--- config.mk ---
export PLATFORM = ihp-sg13g2
export DESIGN_NAME = multi_sink_fifo
export DESIGN_NICKNAME = d
export VERILOG_FILES = /design/src/rtl/multi_sink_fifo.sv
export SDC_FILE = /design/constraint.sdc
export NUM_CORES = 1
export LEC_CHECK = 0
export ABC_CLOCK_PERIOD_IN_PS = 2500
export BUFFER_PORTS_ARGS = -buffer_cell sg13g2_buf_2
export CAP_MARGIN = 20
export CORE_MARGIN = 22
export CORE_UTILIZATION = 50
export CTS_BUF_LIST = sg13g2_buf_8 sg13g2_buf_16
export CTS_CLUSTER_SIZE = 8
export DETAILED_ROUTE_END_ITERATION = 10
export PLACE_DENSITY = 0.74
export SETUP_SLACK_MARGIN = 0.15
export SKIP_CTS_REPAIR_TIMING = 1
export SLEW_MARGIN = 40
export SYNTH_ARGS = -nofsm -noshare
export SYNTH_HDL_FRONTEND = slang
export SYNTH_SLANG_ARGS = --single-unit
--- constraint.sdc ---
create_clock -name CLK -period 2.5 [get_ports CLK]
set_clock_uncertainty 0.2 [all_clocks]
set_input_delay 0.125 -clock CLK [delete_from_list [all_inputs] [get_ports CLK]]
set_output_delay 0.125 -clock CLK [all_outputs]
set_load 0.03 [all_outputs]
--- src/rtl/multi_sink_fifo.sv ---
// Consumer end of a VALID/CONSUMED channel: buffers accepted tokens in a DEPTH-entry FIFO
// and presents the head to a ready/enable consumer. Synchronous active-low reset.
module multi_sink_fifo #(
    parameter int width = 1,
    parameter int DEPTH = 4,
    parameter int AW    = 2
) (
    input  logic                               CLK,
    input  logic                               RST_N,
    input  logic [((width > 0) ? width : 1)-1:0] IN_READ,
    input  logic                               IN_READ_VALID,
    output logic                               IN_READ_CONSUMED,
    input  logic                               FLUSH,
    output logic [((width > 0) ? width : 1)-1:0] DEQ_DATA,
    output logic                               DEQ_VALID,
    input  logic                               DEQ_EN,
    output logic [AW:0]                        COUNT,
    output logic [15:0]                        TOKENS
);

    localparam int          DW      = (width > 0) ? width : 1;
    localparam logic [AW:0] C_DEPTH = (AW+1)'(DEPTH);

    logic [AW-1:0] r_head;
    logic [AW-1:0] r_tail;
    logic [AW:0]   r_count;
    logic [15:0]   r_tokens;

    logic w_v_in;
    logic w_deq;
    logic w_enq;
    logic w_nonempty;

    assign w_nonempty = (r_count != '0);
    assign w_deq      = DEQ_EN && w_nonempty && !FLUSH;

    // A pop in the same cycle frees the slot, so a full FIFO still accepts.
    assign w_enq = RST_N && w_v_in && !FLUSH && ((r_count < C_DEPTH) || w_deq);

    assign IN_READ_CONSUMED = w_enq;
    assign DEQ_VALID        = w_nonempty;
    assign COUNT            = r_count;
    assign TOKENS           = r_tokens;

    always_ff @(posedge CLK) begin
        if (!RST_N) begin
            r_head   <= '0;
            r_tail   <= '0;
            r_count  <= '0;
            r_tokens <= '0;
        end else if (FLUSH) begin
            r_head  <= '0;
            r_tail  <= '0;
            r_count <= '0;
        end else begin
            if (w_enq) begin
                r_tail   <= r_tail + AW'(1);
                r_tokens <= r_tokens + 16'd1;
            end
            if (w_deq) begin
                r_head <= r_head + AW'(1);
            end
            case ({w_enq, w_deq})
                2'b10:   r_count <= r_count + (AW+1)'(1);
                2'b01:   r_count <= r_count - (AW+1)'(1);
                default: r_count <= r_count;
            endcase
        end
    end

    generate
        if (width > 0) begin : g_data
            logic [DW-1:0] r_mem [DEPTH];

            always_ff @(posedge CLK) begin
                if (w_enq) begin
                    r_mem[r_tail] <= IN_READ;
                end
            end

            assign DEQ_DATA = r_mem[r_head];
            assign w_v_in   = IN_READ_VALID;
        end else begin : g_nodata
            // Dataless channel: every cycle offers a token, data pins are inert.
            logic w_unused_in;
            assign w_unused_in = ^{IN_READ, IN_READ_VALID};
            assign DEQ_DATA    = '0;
            assign w_v_in      = 1'b1;
        end
    endgenerate

endmodule

; Word level (Yosys, flattened, before mapping)
; Memory sizes are Yosys's and may differ from the RTL's. A register that Yosys moved wholly into a read port is not among the register bits.
; Cells that the tools add are included.
[op_classes]
addsub = 5
multipliers = 0
div = 0
magnitude_cmp = 1
eq_ne = 2
shift = 0
mux = 5
bitwise_logic = 2
reduce_logical = 11
[ops]
columns = op, n
row1 = "16-bit by 1-bit adder with 16-bit output, second input constant", 1
row2 = 3-bit case mux with 2 select lines, 1
row3 = 1-bit logical AND, 5
row4 = "2-bit by 1-bit adder with 2-bit output, second input constant", 2
row5 = 2-bit two-way mux, 2
row6 = "3-bit by 1-bit adder with 3-bit output, second input constant", 1
row7 = "3-bit < comparator, second input constant", 1
row8 = 3-bit nonzero test, 1
row9 = "3-bit by 1-bit subtractor with 3-bit output, second input constant", 1
row10 = "2-bit by 1-bit equality test with 1-bit output, second input constant", 1
row11 = "2-bit equality test, second input constant", 1
row12 = 1-bit two-way mux, 2
row13 = 1-bit NOT, 2
row14 = 2-bit AND reduction, 1
row15 = 2-bit nonzero test, 1
row16 = 2-bit OR reduction, 1
row17 = 1-bit logical NOT, 1
row18 = 1-bit logical OR, 1
[word_totals]
ff_bits = 23
latchBits = 0
ram_bits = 4
romBits = 0
out_inout_bits = 22
n_memories = 1
[mem_list]
columns = memory, depth, word_bits, rd, rd_clocked_by_memory_dff, wr, line
row1 = g_data.r_mem, 4, 1, 1, 1, 1, 73  ; logic [DW-1:0] r_mem [DEPTH];

; Logic depth before layout (Yosys ltp)
; Gate-level depths: netlist of the first run.
[depth]
word_depth = 7
depth_mapped = 5
mapped_depth_nobuf = 5

; Worst setup path before layout of the first run
; No wires, ideal clock.
[synth_path]
path_type = reg2reg
from = register r_tokens[3], in the netlist TOKENS[3]
to = register r_tokens[14], in the netlist TOKENS[14]
t_arrival_ns = 1.079
required_time_ns = 2.178
slack_ns = 1.099
path_stages_with_launch = 6
n_path_buf = 1
period_less_slack_ns = 1.401
cell_sequence = dfrbpq_1 -> nand4_1 -> or3_1 -> buf_4 -> nor4_1 -> mux2_1
[synth_via]
elab_chain_cells = 1
[synth_lines]
columns = item, line
row1 = from (decl), 27  ; logic [15:0] r_tokens;
row2 = from (signal assigned), 58  ; r_tokens <= r_tokens + 16'd1;
row3 = 16-bit by 1-bit adder with 16-bit output, 58
; Every way passes these cells.
; A chain may end at the register's enable or synchronous reset.

; Worst setup path after layout of the first run
[layout_path]
from = register r_count[2], in the netlist COUNT[2]
to = register r_tokens[10], in the netlist TOKENS[10]
[layout_via]
elab_chain_cells = 6
elab_cells_between_ends = 7
cone_classes = order compare (1) / reduce/logical (6)
[layout_lines]
columns = item, line
row1 = from (decl), 26  ; logic [AW:0] r_count;
row2 = from (signal assigned), 64  ; 2'b10: r_count <= r_count + (AW+1)'(1);
row3 = from (signal assigned), 65  ; 2'b01: r_count <= r_count - (AW+1)'(1);
row4 = from (signal assigned), 66  ; default: r_count <= r_count;
row5 = branches (longest 3 deep; another with 3-bit < comparator), n/a
row6 = 1-bit logical OR (*), 38  ; assign w_enq = RST_N && w_v_in && !FLUSH && ((r_count < C_DEPTH) || w_deq);
row7 = 1-bit logical AND (*), 38
row8 = 2-bit AND reduction (no source line) (*), n/a
; Mark *: on every way between the ends.

==> metrics.md, run 1 <==
| Metric | Value |
|---|---|
| Fin crit period | `between 1.5 and 2 ns` |
| IR Drop Worst-Case VDD | `approximately 2 mV` |
| Hold_ws | `about 0.033 ns` |
| Final setup margin | `about 1 ns` |
| Fmax | `roughly 660 MHz` |
| Worst-Margin Slew | `approximately 0.38 ns` |
| Port buffer count | `27` |
| Most used routing layer | `Metal2` |
| Worst Setup End Kind | `register` |
| Final setup vio count | `0` |
| Period utilisation layout | `roughly 61%` |
| Hold crit path type | `input pin to register` |
| Yosys reg bits | `29` |
| Die extent in x | `~120 um` |
| Register share of total power | `around 59%` |
| DIE AREA | `between 10000 and 15000 um^2` |
| Via density | `5.24` |
| Final nets | `between 200 and 250` |
| TritonCTS clock tree | `built` |
| Vias in the first global route | `approximately 1200` |
| Final Hold Viols | `0` |
| Worst setup SP type | `register` |
| Boundary pin count | `28` |
| Share of the synthesized area in the top cell type | `slightly above 50%` |
| Starting Density | `between 50 and 60%` |
| Sw Pwr | `~0.17 mW` |
| Critical path type | `register to register` |
| GR Util Metal2 | `12.6%` |
| Routed vias | `about 1200` |
| Metal3 usage | `between 8 and 9%` |
| Share of cells above drive strength 1 | `about a fifth` |
| Num rows | `19` |
| Dominant cell type by area after synthesis | `dfrbpq_1` |
| Predominant post-synthesis flop cell | `dfrbpq_1` |
| Total Wirelength | `roughly 4.6 mm` |
| Inserted Diodes | `0` |
| Starting DRT DRC Count | `63` |
| Worst Path Max Fanout | `7` |
| GR Util Metal4 | `0%` |
| CTS buffer count | `9` |
| Num Clock Sinks | `29` |
| Area contributors post-synth | `dfrbpq_1 52%, mux2_1 8.6%, nor2_1 5.6%, xnor2_1 3.7%, nand3_1 2.6%` |
| FF/Latch Area | `between 1000 and 1500 um^2` |
| Worst EP arrival | `between 1 and 1.5 ns` |
| Switching portion of total power | `15.3%` |
| Comb pwr share | `under 10%` |
| Layout area overhead | `24.7%` |
| CTS Buffer Depth | `2` |
| Internal | `approximately 0.93 mW` |
| Final HPWL DP | `3.62 mm` |
| H-tree depth | `3` |
| Pre-CTS WS | `0.933 ns` |
| Worst-path clk slew | `0.02 ns` |
| Total GRT Usage | `under 10%` |
| RSZ-0062 raised after global routing | `false` |
| Syn Area/Cell | `about 18 um^2` |
| Post-Syn Instances | `151` |
| Mapped Area | `2740 um^2` |
| Initial antenna violation count | `0` |
| Remaining DRCs | `0` |
| Max Cap Viol | `0` |
| Tapcells | `0` |
| Core area | `5310 um^2` |
| Fill count | `roughly 270` |
| Final Max Slew Viols | `0` |
| Slew HR | `84.9%` |
| WL per Instance | `20.8 um` |
| CTS Root Cell | `buf_8` |
| Max-fanout violation count | `0` |
| PD cells | `around 320 nW/um^2` |
| Setup TNS | `0 ns` |
| Chip height | `roughly 120 um` |
| Skew-Pair Late Insertion Delay | `0.16 ns` |
| First-pass GRT wire length | `7.41 mm` |
| Status | `finished, final reports clean` |
| GPL Wtd Cong | `between 0.5 and 0.6` |
| Post-route ant nets | `0` |
| Largest net degree at the start of global routing | `9` |
| CP required | `between 2 and 2.5 ns` |
| Drt pass-1 iters | `4` |
| Clock power share | `36.7%` |
| Area of the multi-input gates | `1210 um^2` |
| Yosys cell types | `30` |
| Leak | `between 100 and 150 nW` |
| Yosys warns | `1` |
| Seq/Total Area, Yosys | `51.8%` |
| Grt ovf | `0` |
logic make-up after synthesis:
family	synth area share, %
XOR/XNOR	4.77
flip-flops	51.8
multiplexers	9.99
AND/OR/NAND/NOR	25.3
other	0.265
AO/OA/AOI/OAI	4.10
buffers and inverters	3.71
cells in the mapped netlist (3+ instances only):
| library cell | n |
|---|---|
| nand2_1 | 8 |
| xnor2_1 | 7 |
| nand3_1 | 8 |
| or3_1 | 4 |
| dfrbpq_1 | 29 |
| mux2_1 | 13 |
| nor4_1 | 6 |
| o21ai_1 | 7 |
| nand4_1 | 3 |
| buf_4 | 3 |
| a21oi_1 | 4 |
| nor3_2 | 3 |
| and2_1 | 7 |
| inv_1 | 9 |
| nor2_1 | 21 |
sequential cells by signal, indices dropped and copies added, names as in the netlist, named ones only:
name and flops:
TOKENS 16, g_data.r_mem 4, r_tail 2, r_head 2, COUNT 3
cell type report:
class,count,area share [%]
clock buffer,9,6.21
clock inverter,3,0.478
inverter,9,1.43
multi-input combinational,108,35.5
sequential,29,41.6
tie,29,6.16
timing repair buffer,33,8.70
worst paths after layout:
kind,to,cells after the start,start,slack [ns]
max,TOKENS[10]$_SDFFE_PN0P_,5,COUNT[2]$_SDFFE_PP0P_,0.98
min,COUNT[1]$_SDFFE_PP0P_,4,FLUSH,0.03
max reg2reg,TOKENS[10]$_SDFFE_PN0P_,5,COUNT[2]$_SDFFE_PP0P_,0.98
min reg2reg,g_data.r_mem[2]$_DFFE_PP_,1,g_data.r_mem[2]$_DFFE_PP_,0.12
critical path: stages, from the launching register on:
cell and delay (ns):
dfrbpq_1 0.22, nand2b_1 0.09, nand4_1 0.35, buf_1 0.23, nor3_2 0.13, mux2_1 0.18
power by group through the flow:
stage	Combinational, mW	Sequential (mW)	Clock [mW]
2_1_floorplan	0.0316	0.648	0
3_3_place_gp	0.0466	0.647	0
3_5_place_dp	0.0473	0.648	0
4_1_cts	0.0475	0.643	0.410
5_1_grt	0.0543	0.643	0.429
6_report	0.0491	0.642	0.401
layer usage:
layer	share of wire, %	routed length (um)	vias up
Metal5	0	0	-
Metal2	57	2590	498
Metal4	0.11	5	0
Metal1	-	-	650
Metal3	43	1970	4
cells in the final DEF (no fill, tap or decap):
| cell type | count |
|---|---|
| nor2b_2 | 1 |
| nand2_1 | 8 |
| nor2b_1 | 2 |
| dfrbpq_1 | 29 |
| inv_1 | 12 |
| or3_2 | 1 |
| o21ai_1 | 7 |
| nand3b_1 | 2 |
| or3_1 | 4 |
| and3_1 | 1 |
| nor2_1 | 21 |
| and4_1 | 1 |
| nand2b_1 | 2 |
| nand2b_2 | 1 |
| a21o_1 | 1 |
| nor3_1 | 1 |
| mux4_1 | 1 |
| nand4_1 | 3 |
| xor2_1 | 2 |
| a21oi_1 | 4 |
| dlygate4sd3_1 | 1 |
| nand3_1 | 8 |
| nor3_2 | 3 |
| xnor2_1 | 7 |
| and2_1 | 7 |
| mux2_1 | 13 |
| buf_2 | 27 |
| nor4_1 | 6 |
| buf_8 | 9 |
| buf_1 | 5 |
| tiehi | 29 |
| or2_2 | 1 |
metrics by stage:
step	instances	util [%]	power, mW	instance area [um^2]
after CTS	219	64.1	1.10	3400
final	220	64.4	1.09	3420
after global routing	220	64.4	1.13	3420
after detailed placement	207	59.8	0.695	3170
after global placement	207	59.8	0.694	3170
after floorplan	179	-	0.680	2940
(Power assumes the default switching activity.)
==> run 2, diff against run 1 <==
- ABC_CLOCK_PERIOD_IN_PS: 2500 -> 1500
- clock period: 2.5 -> 1.5 ns (I/O delays scaled with it)
==> metrics.md, run 2 (same netlist as run 1, synthesis figures left out) <==
| Metric | Value |
|---|---|
| Status | `finished, violations left` |
| Failing checks | `negative hold slack` |
| Worst setup SP type | `register` |
| Tapcells | `0 (unchanged)` |
| Fmax | `758 MHz (+15%)` |
| IR Drop Worst-Case VDD | `3.26 mV (+63%)` |
| Vias in the first global route | `1181 (-4.8%)` |
| Initial antenna violation count | `0 (unchanged)` |
| Via density | `5.18 (-1.1%)` |
| Layout area overhead | `28.3%` |
| Wire length on Metal2 | `2.78 mm (+7.2%)` |
| Skew-Pair Late Insertion Delay | `0.17 ns (about the same)` |
| Slew HR | `88.5% (+3.6 points)` |
| Max-fanout violation count | `0 (unchanged)` |
| Post-route cell area | `3520 um^2 (+2.9%)` |
| Setup TNS | `0 ns (unchanged)` |
| GPL Wtd Cong | `0.506 (-0.22%)` |
| Placed cell area | `3200 um^2 (+0.97%)` |
| Num rows | `19 (unchanged)` |
| Fin crit period | `1.32 ns (-0.199 ns)` |
| Total Wirelength | `4.75 mm (+3.9%)` |
| Remaining DRCs | `0 (unchanged)` |
| CTS Buffer Depth | `2 (unchanged)` |
| Routed vias | `1181 (+2.5%)` |
| Leak | `128 nW (-6.3%)` |
| Die extent in x | `118 um (unchanged)` |
| Critical path type | `register to register` |
| Critical R2R Launch | `TOKENS[2]$_SDFFE_PN0P_` |
| Worst-path clk slew | `0.03 ns (about the same)` |
| Post-Layout Cell Count | `228 (+3.6%)` |
| Length of routed Metal3 wiring | `1.93 mm (-2.1%)` |
| Final Hold Viols | `1 (+1)` |
| DIE AREA | `13900 um^2 (unchanged)` |
| Hold_ws | `-0.0114 ns (-0.0447 ns)` |
| Final HPWL DP | `3.68 mm (+1.6%)` |
| Flop2flop setup slack | `0.18 ns (-0.80 ns)` |
| Reg2reg end | `TOKENS[12]$_SDFFE_PN0P_` |
| H-tree depth | `3 (unchanged)` |
| RSZ-0062 raised after global routing | `true` |
| Most frequent cells in the layout | `29 x tiehi, 29 x buf_2, 25 x dfrbpq_1` |
| Drt pass-1 iters | `4 (unchanged)` |
| Chip height | `118 um (unchanged)` |
| PD cells | `527 nW/um^2 (+65%)` |
| Core area | `5310 um^2 (unchanged)` |
| Boundary pin count | `28 (unchanged)` |
| Worst Setup End Kind | `register` |
| CTS buffer count | `9 (unchanged)` |
| Total GRT Usage | `4.93% (-0.074 points)` |
| Largest net degree at the start of global routing | `9 (unchanged)` |
| TritonCTS clock tree | `built` |
| Tot Pwr | `1.85 mW (+69%)` |
| First-pass GRT wire length | `7.29 mm (-1.6%)` |
| Inserted Diodes | `0 (unchanged)` |
| R2R depth | `5 (unchanged)` |
| Worst Hold Depth | `4 (unchanged)` |
| Num Clock Sinks | `29 (unchanged)` |
| Max reg flops | `16 (unchanged)` |
| Max Cap Viol | `0 (unchanged)` |
| Starting DRT DRC Count | `35 (-44%)` |
| Share of cells above drive strength 1 | `23.2% (+3.7 points)` |
| Grt ovf | `0 (unchanged)` |
| Hold Crit Start | `FLUSH` |
| Hold crit path type | `input pin to register` |
| Worst-Margin Slew | `0.288 ns (-0.0913 ns)` |
| Post-route ant nets | `0 (unchanged)` |
| Final nets | `229 (+1.8%)` |
| Final Max Slew Viols | `0 (unchanged)` |
| Final setup vio count | `0 (unchanged)` |
| Period utilisation layout | `87.9% (+27 points)` |
| Metal4 wire length | `39 um (+680%)` |
| WL per Instance | `20.8 um (+0.29%)` |
| Port buffer count | `27 (unchanged)` |
| Min-Delay Endpoint | `COUNT[1]$_SDFFE_PP0P_` |
| CTS Root Cell | `buf_8` |
| Worst EP arrival | `1.17 ns (-0.19 ns)` |
| CP required | `1.35 ns (-1.00 ns)` |
| Worst Path Max Fanout | `5 (-2)` |
| Starting Density | `51.6% (unchanged)` |
| Critical Path Source | `TOKENS[2]$_SDFFE_PN0P_` |
| Placed Cells | `209 (+0.97%)` |
## run 2: power by group
group          internal [mW]  switching, mW
Combinational         0.0333         0.0505
Sequential              1.07        0.00612
Clock                  0.453          0.243
## run 2: area by class of cell
type / instances / area, um^2
multi-input cells: 108 / 1230
inverters: 9 / 49.0
flip-flops and latches: 29 / 1430
repair buffers: 37 / 345
clock buffers: 9 / 212
clock inverters: 7 / 38.1
fillers: 274 / 1790
tie cells: 29 / 210
## run 2: worst max-delay path by stage
stage                               to  slack (ns)  cells past startpoint
6_report       TOKENS[12]$_SDFFE_PN0P_        0.18                      5
4_1_cts         TOKENS[7]$_SDFFE_PN0P_        0.09                      4
5_1_grt         TOKENS[7]$_SDFFE_PN0P_        0.10                      5
3_5_place_dp    TOKENS[7]$_SDFFE_PN0P_         0.1                      4
3_3_place_gp    TOKENS[7]$_SDFFE_PN0P_        0.12                      4
2_1_floorplan  TOKENS[14]$_SDFFE_PN0P_        0.17                      5
## run 2: worst max-delay path, stage by stage (launching register included)
cell and delay [ns]:
dfrbpq_2 0.20, nand4_1 0.18, or3_1 0.22, buf_2 0.13
nor3_2 0.10, mux2_1 0.18
## run 2: metrics by stage
stage / util, % / worst slack [ns]
finish: 66.2 / 0.181
global route: 66.2 / 0.102
CTS: 65.1 / 0.0922
detailed placement: 60.4 / 0.0983
global placement: 60.4 / 0.122
floorplan: - / 0.169
## run 2: per-layer routing
layer / GRT usage [%] / part of all wire [%] / up-vias
Metal1: - / - / 658
Metal3: 7.26 / 41 / 16
Metal2: 13.2 / 59 / 507
Metal4: 0 / 0.82 / 0
Metal5: 0 / 0 / -
==> run 3, diff against run 2 <==
--- a/config.mk
+++ b/config.mk
@@ -9,3 +9,3 @@
 export BUFFER_PORTS_ARGS = -buffer_cell sg13g2_buf_2
-export CAP_MARGIN = 20
+export CAP_MARGIN = 10
 export CORE_MARGIN = 22
==> constraint.sdc (replaced) <==
create_clock -name CLK -period 1.5 [get_ports CLK]
set_clock_uncertainty 0.2 [all_clocks]
set_input_delay 0.3 -clock CLK [delete_from_list [all_inputs] [get_ports CLK]]
set_output_delay 0.3 -clock CLK [all_outputs]
set_load 0.03 [all_outputs]
==> metrics.md, run 3 (same netlist as run 1, synthesis figures left out) <==
| Metric | Value |
|---|---|
| Status | `finished, final reports clean` |
| Layout area overhead | `30.9%` |
| Metal4 wire length | `27 um (-31%)` |
| RSZ-0062 raised after global routing | `true` |
| Worst Setup End Kind | `register` |
| Comb pwr share | `4.6% (about the same)` |
| Leak | `127 nW (-0.79%)` |
| Boundary pin count | `28 (unchanged)` |
| Inserted Diodes | `0 (unchanged)` |
| Share of cells above drive strength 1 | `22.2% (-1.1 points)` |
| Tot Pwr | `1.84 mW (-0.80%)` |
| Flop2flop setup slack | `0.12 ns (-0.06 ns)` |
| Final nets | `241 (+5.2%)` |
| Die extent in x | `118 um (unchanged)` |
| Final setup vio count | `0 (unchanged)` |
| Initial antenna violation count | `0 (unchanged)` |
| Length of routed Metal3 wiring | `1.88 mm (-2.6%)` |
| Vias in the first global route | `1261 (+6.8%)` |
| CTS Buffer Depth | `2 (unchanged)` |
| Drt pass-1 iters | `4 (unchanged)` |
| Slew HR | `88.4% (-0.13 points)` |
| GPL Wtd Cong | `0.509 (+0.51%)` |
| IR Drop Worst-Case VDD | `2.55 mV (-22%)` |
| WL per Instance | `20.0 um (-4.2%)` |
| CTS buffer count | `9 (unchanged)` |
| Worst setup SP type | `register` |
| Grt ovf | `0 (unchanged)` |
| CTS Root Cell | `buf_8` |
| Largest net degree at the start of global routing | `9 (unchanged)` |
| Final Max Slew Viols | `0 (unchanged)` |
| Post-route ant nets | `0 (unchanged)` |
| CP required | `1.35 ns (about the same)` |
| H-tree depth | `3 (unchanged)` |
| First-pass GRT wire length | `7.73 mm (+6.1%)` |
| Total GRT Usage | `5.16% (+0.24 points)` |
| Chip height | `118 um (unchanged)` |
| Switching portion of total power | `15.6% (-0.62 points)` |
| Placed cell area | `3240 um^2 (+1.0%)` |
| Num Clock Sinks | `29 (unchanged)` |
| Sw Pwr | `0.286 mW (-4.6%)` |
| Starting DRT DRC Count | `67 (+91%)` |
| Critical path type | `register to register` |
| Tapcells | `0 (unchanged)` |
| Period utilisation layout | `92.1% (+4.2 points)` |
| Routed vias | `1204 (+1.9%)` |
| Hold crit path type | `register to register` |
| Max-fanout violation count | `0 (unchanged)` |
| Worst EP arrival | `1.23 ns (+0.06 ns)` |
| Skew-Pair Late Insertion Delay | `0.16 ns (about the same)` |
| Core area | `5310 um^2 (unchanged)` |
| Final HPWL DP | `3.71 mm (+0.98%)` |
| Num rows | `19 (unchanged)` |
| Post-route cell area | `3590 um^2 (+2.1%)` |
| Fmax | `724 MHz (-4.5%)` |
| Max Cap Viol | `0 (unchanged)` |
| Port buffer count | `27 (unchanged)` |
| Wire length on Metal2 | `2.86 mm (+2.9%)` |
| Worst-path clk slew | `0.02 ns (about the same)` |
| Fin crit period | `1.38 ns (+0.0627 ns)` |
| Starting Density | `51.6% (unchanged)` |
| Setup TNS | `0 ns (unchanged)` |
| Register share of total power | `58.3% (+0.4 points)` |
| Max reg flops | `16 (unchanged)` |
| Total Wirelength | `4.77 mm (+0.38%)` |
| Clock power share | `37.0% (-0.6 points)` |
| Hold_ws | `0.115 ns (+0.127 ns)` |
| Worst-Margin Slew | `0.291 ns (+0.00321 ns)` |
| Internal | `1.55 mW (about the same)` |
| DIE AREA | `13900 um^2 (unchanged)` |
| Final Hold Viols | `0 (-1)` |
| Most frequent cells in the layout | `29 x tiehi, 29 x buf_2, 25 x dfrbpq_1` |
| PD cells | `512 nW/um^2 (-2.8%)` |
| TritonCTS clock tree | `built` |
| Worst Path Max Fanout | `4 (-1)` |
| Via density | `5.04 (-2.7%)` |
| Remaining DRCs | `0 (unchanged)` |
## run 3: cell type report
| class | instances | area, um^2 |
|---|---|---|
| clock buffer | 9 | 212 |
| clock inverter | 6 | 32.7 |
| fill | 270 | 1720 |
| inverter | 9 | 50.8 |
| multi-input combinational | 108 | 1220 |
| sequential | 29 | 1430 |
| tie | 29 | 210 |
| timing repair buffer | 49 | 432 |
## run 3: routing by layer
| metal | vias up | track usage, % | share of wire (%) |
|---|---|---|---|
| Metal5 | - | 0 | 0 |
| Metal4 | 0 | 0 | 0.57 |
| Metal3 | 10 | 7.41 | 39 |
| Metal2 | 510 | 14.1 | 60 |
| Metal1 | 684 | - | - |
## run 3: path summary, 6_finish.rpt
check                                 start  depth (start not counted)                   endpoint
setup / recovery     TOKENS[2]$_SDFFE_PN0P_                          4    TOKENS[13]$_SDFFE_PN0P_
hold / removal    g_data.r_mem[3]$_DFFE_PP_                          1  g_data.r_mem[3]$_DFFE_PP_
setup reg to reg     TOKENS[2]$_SDFFE_PN0P_                          4    TOKENS[13]$_SDFFE_PN0P_
hold reg to reg   g_data.r_mem[3]$_DFFE_PP_                          1  g_data.r_mem[3]$_DFFE_PP_
## run 3: stage by stage
stage                     instances  setup slack, ns  util [%]
after floorplan                 179            0.160         -
final                           239            0.118      67.6
after global placement          214           0.0402      61.0
after CTS                       229           0.0856      65.6
after global routing            239           0.0600      67.6
after detailed placement        214           0.0100      61.0
## run 3: power by group through the flow
stage | sequential [mW] | combinational (mW) | clock (mW)
floorplan | 1.08 | 0.0527 | 0
global placement | 1.08 | 0.0796 | 0
detailed placement | 1.08 | 0.0818 | 0
CTS | 1.07 | 0.0821 | 0.697
global route | 1.07 | 0.0950 | 0.728
finish | 1.07 | 0.0849 | 0.680
## run 3: worst max-delay path, stage by stage, from the launching register on
cell and delay [ns]:
dfrbpq_2 0.19, nand4_1 0.19, or3_1 0.25, nor4_1 0.22, mux2_1 0.21
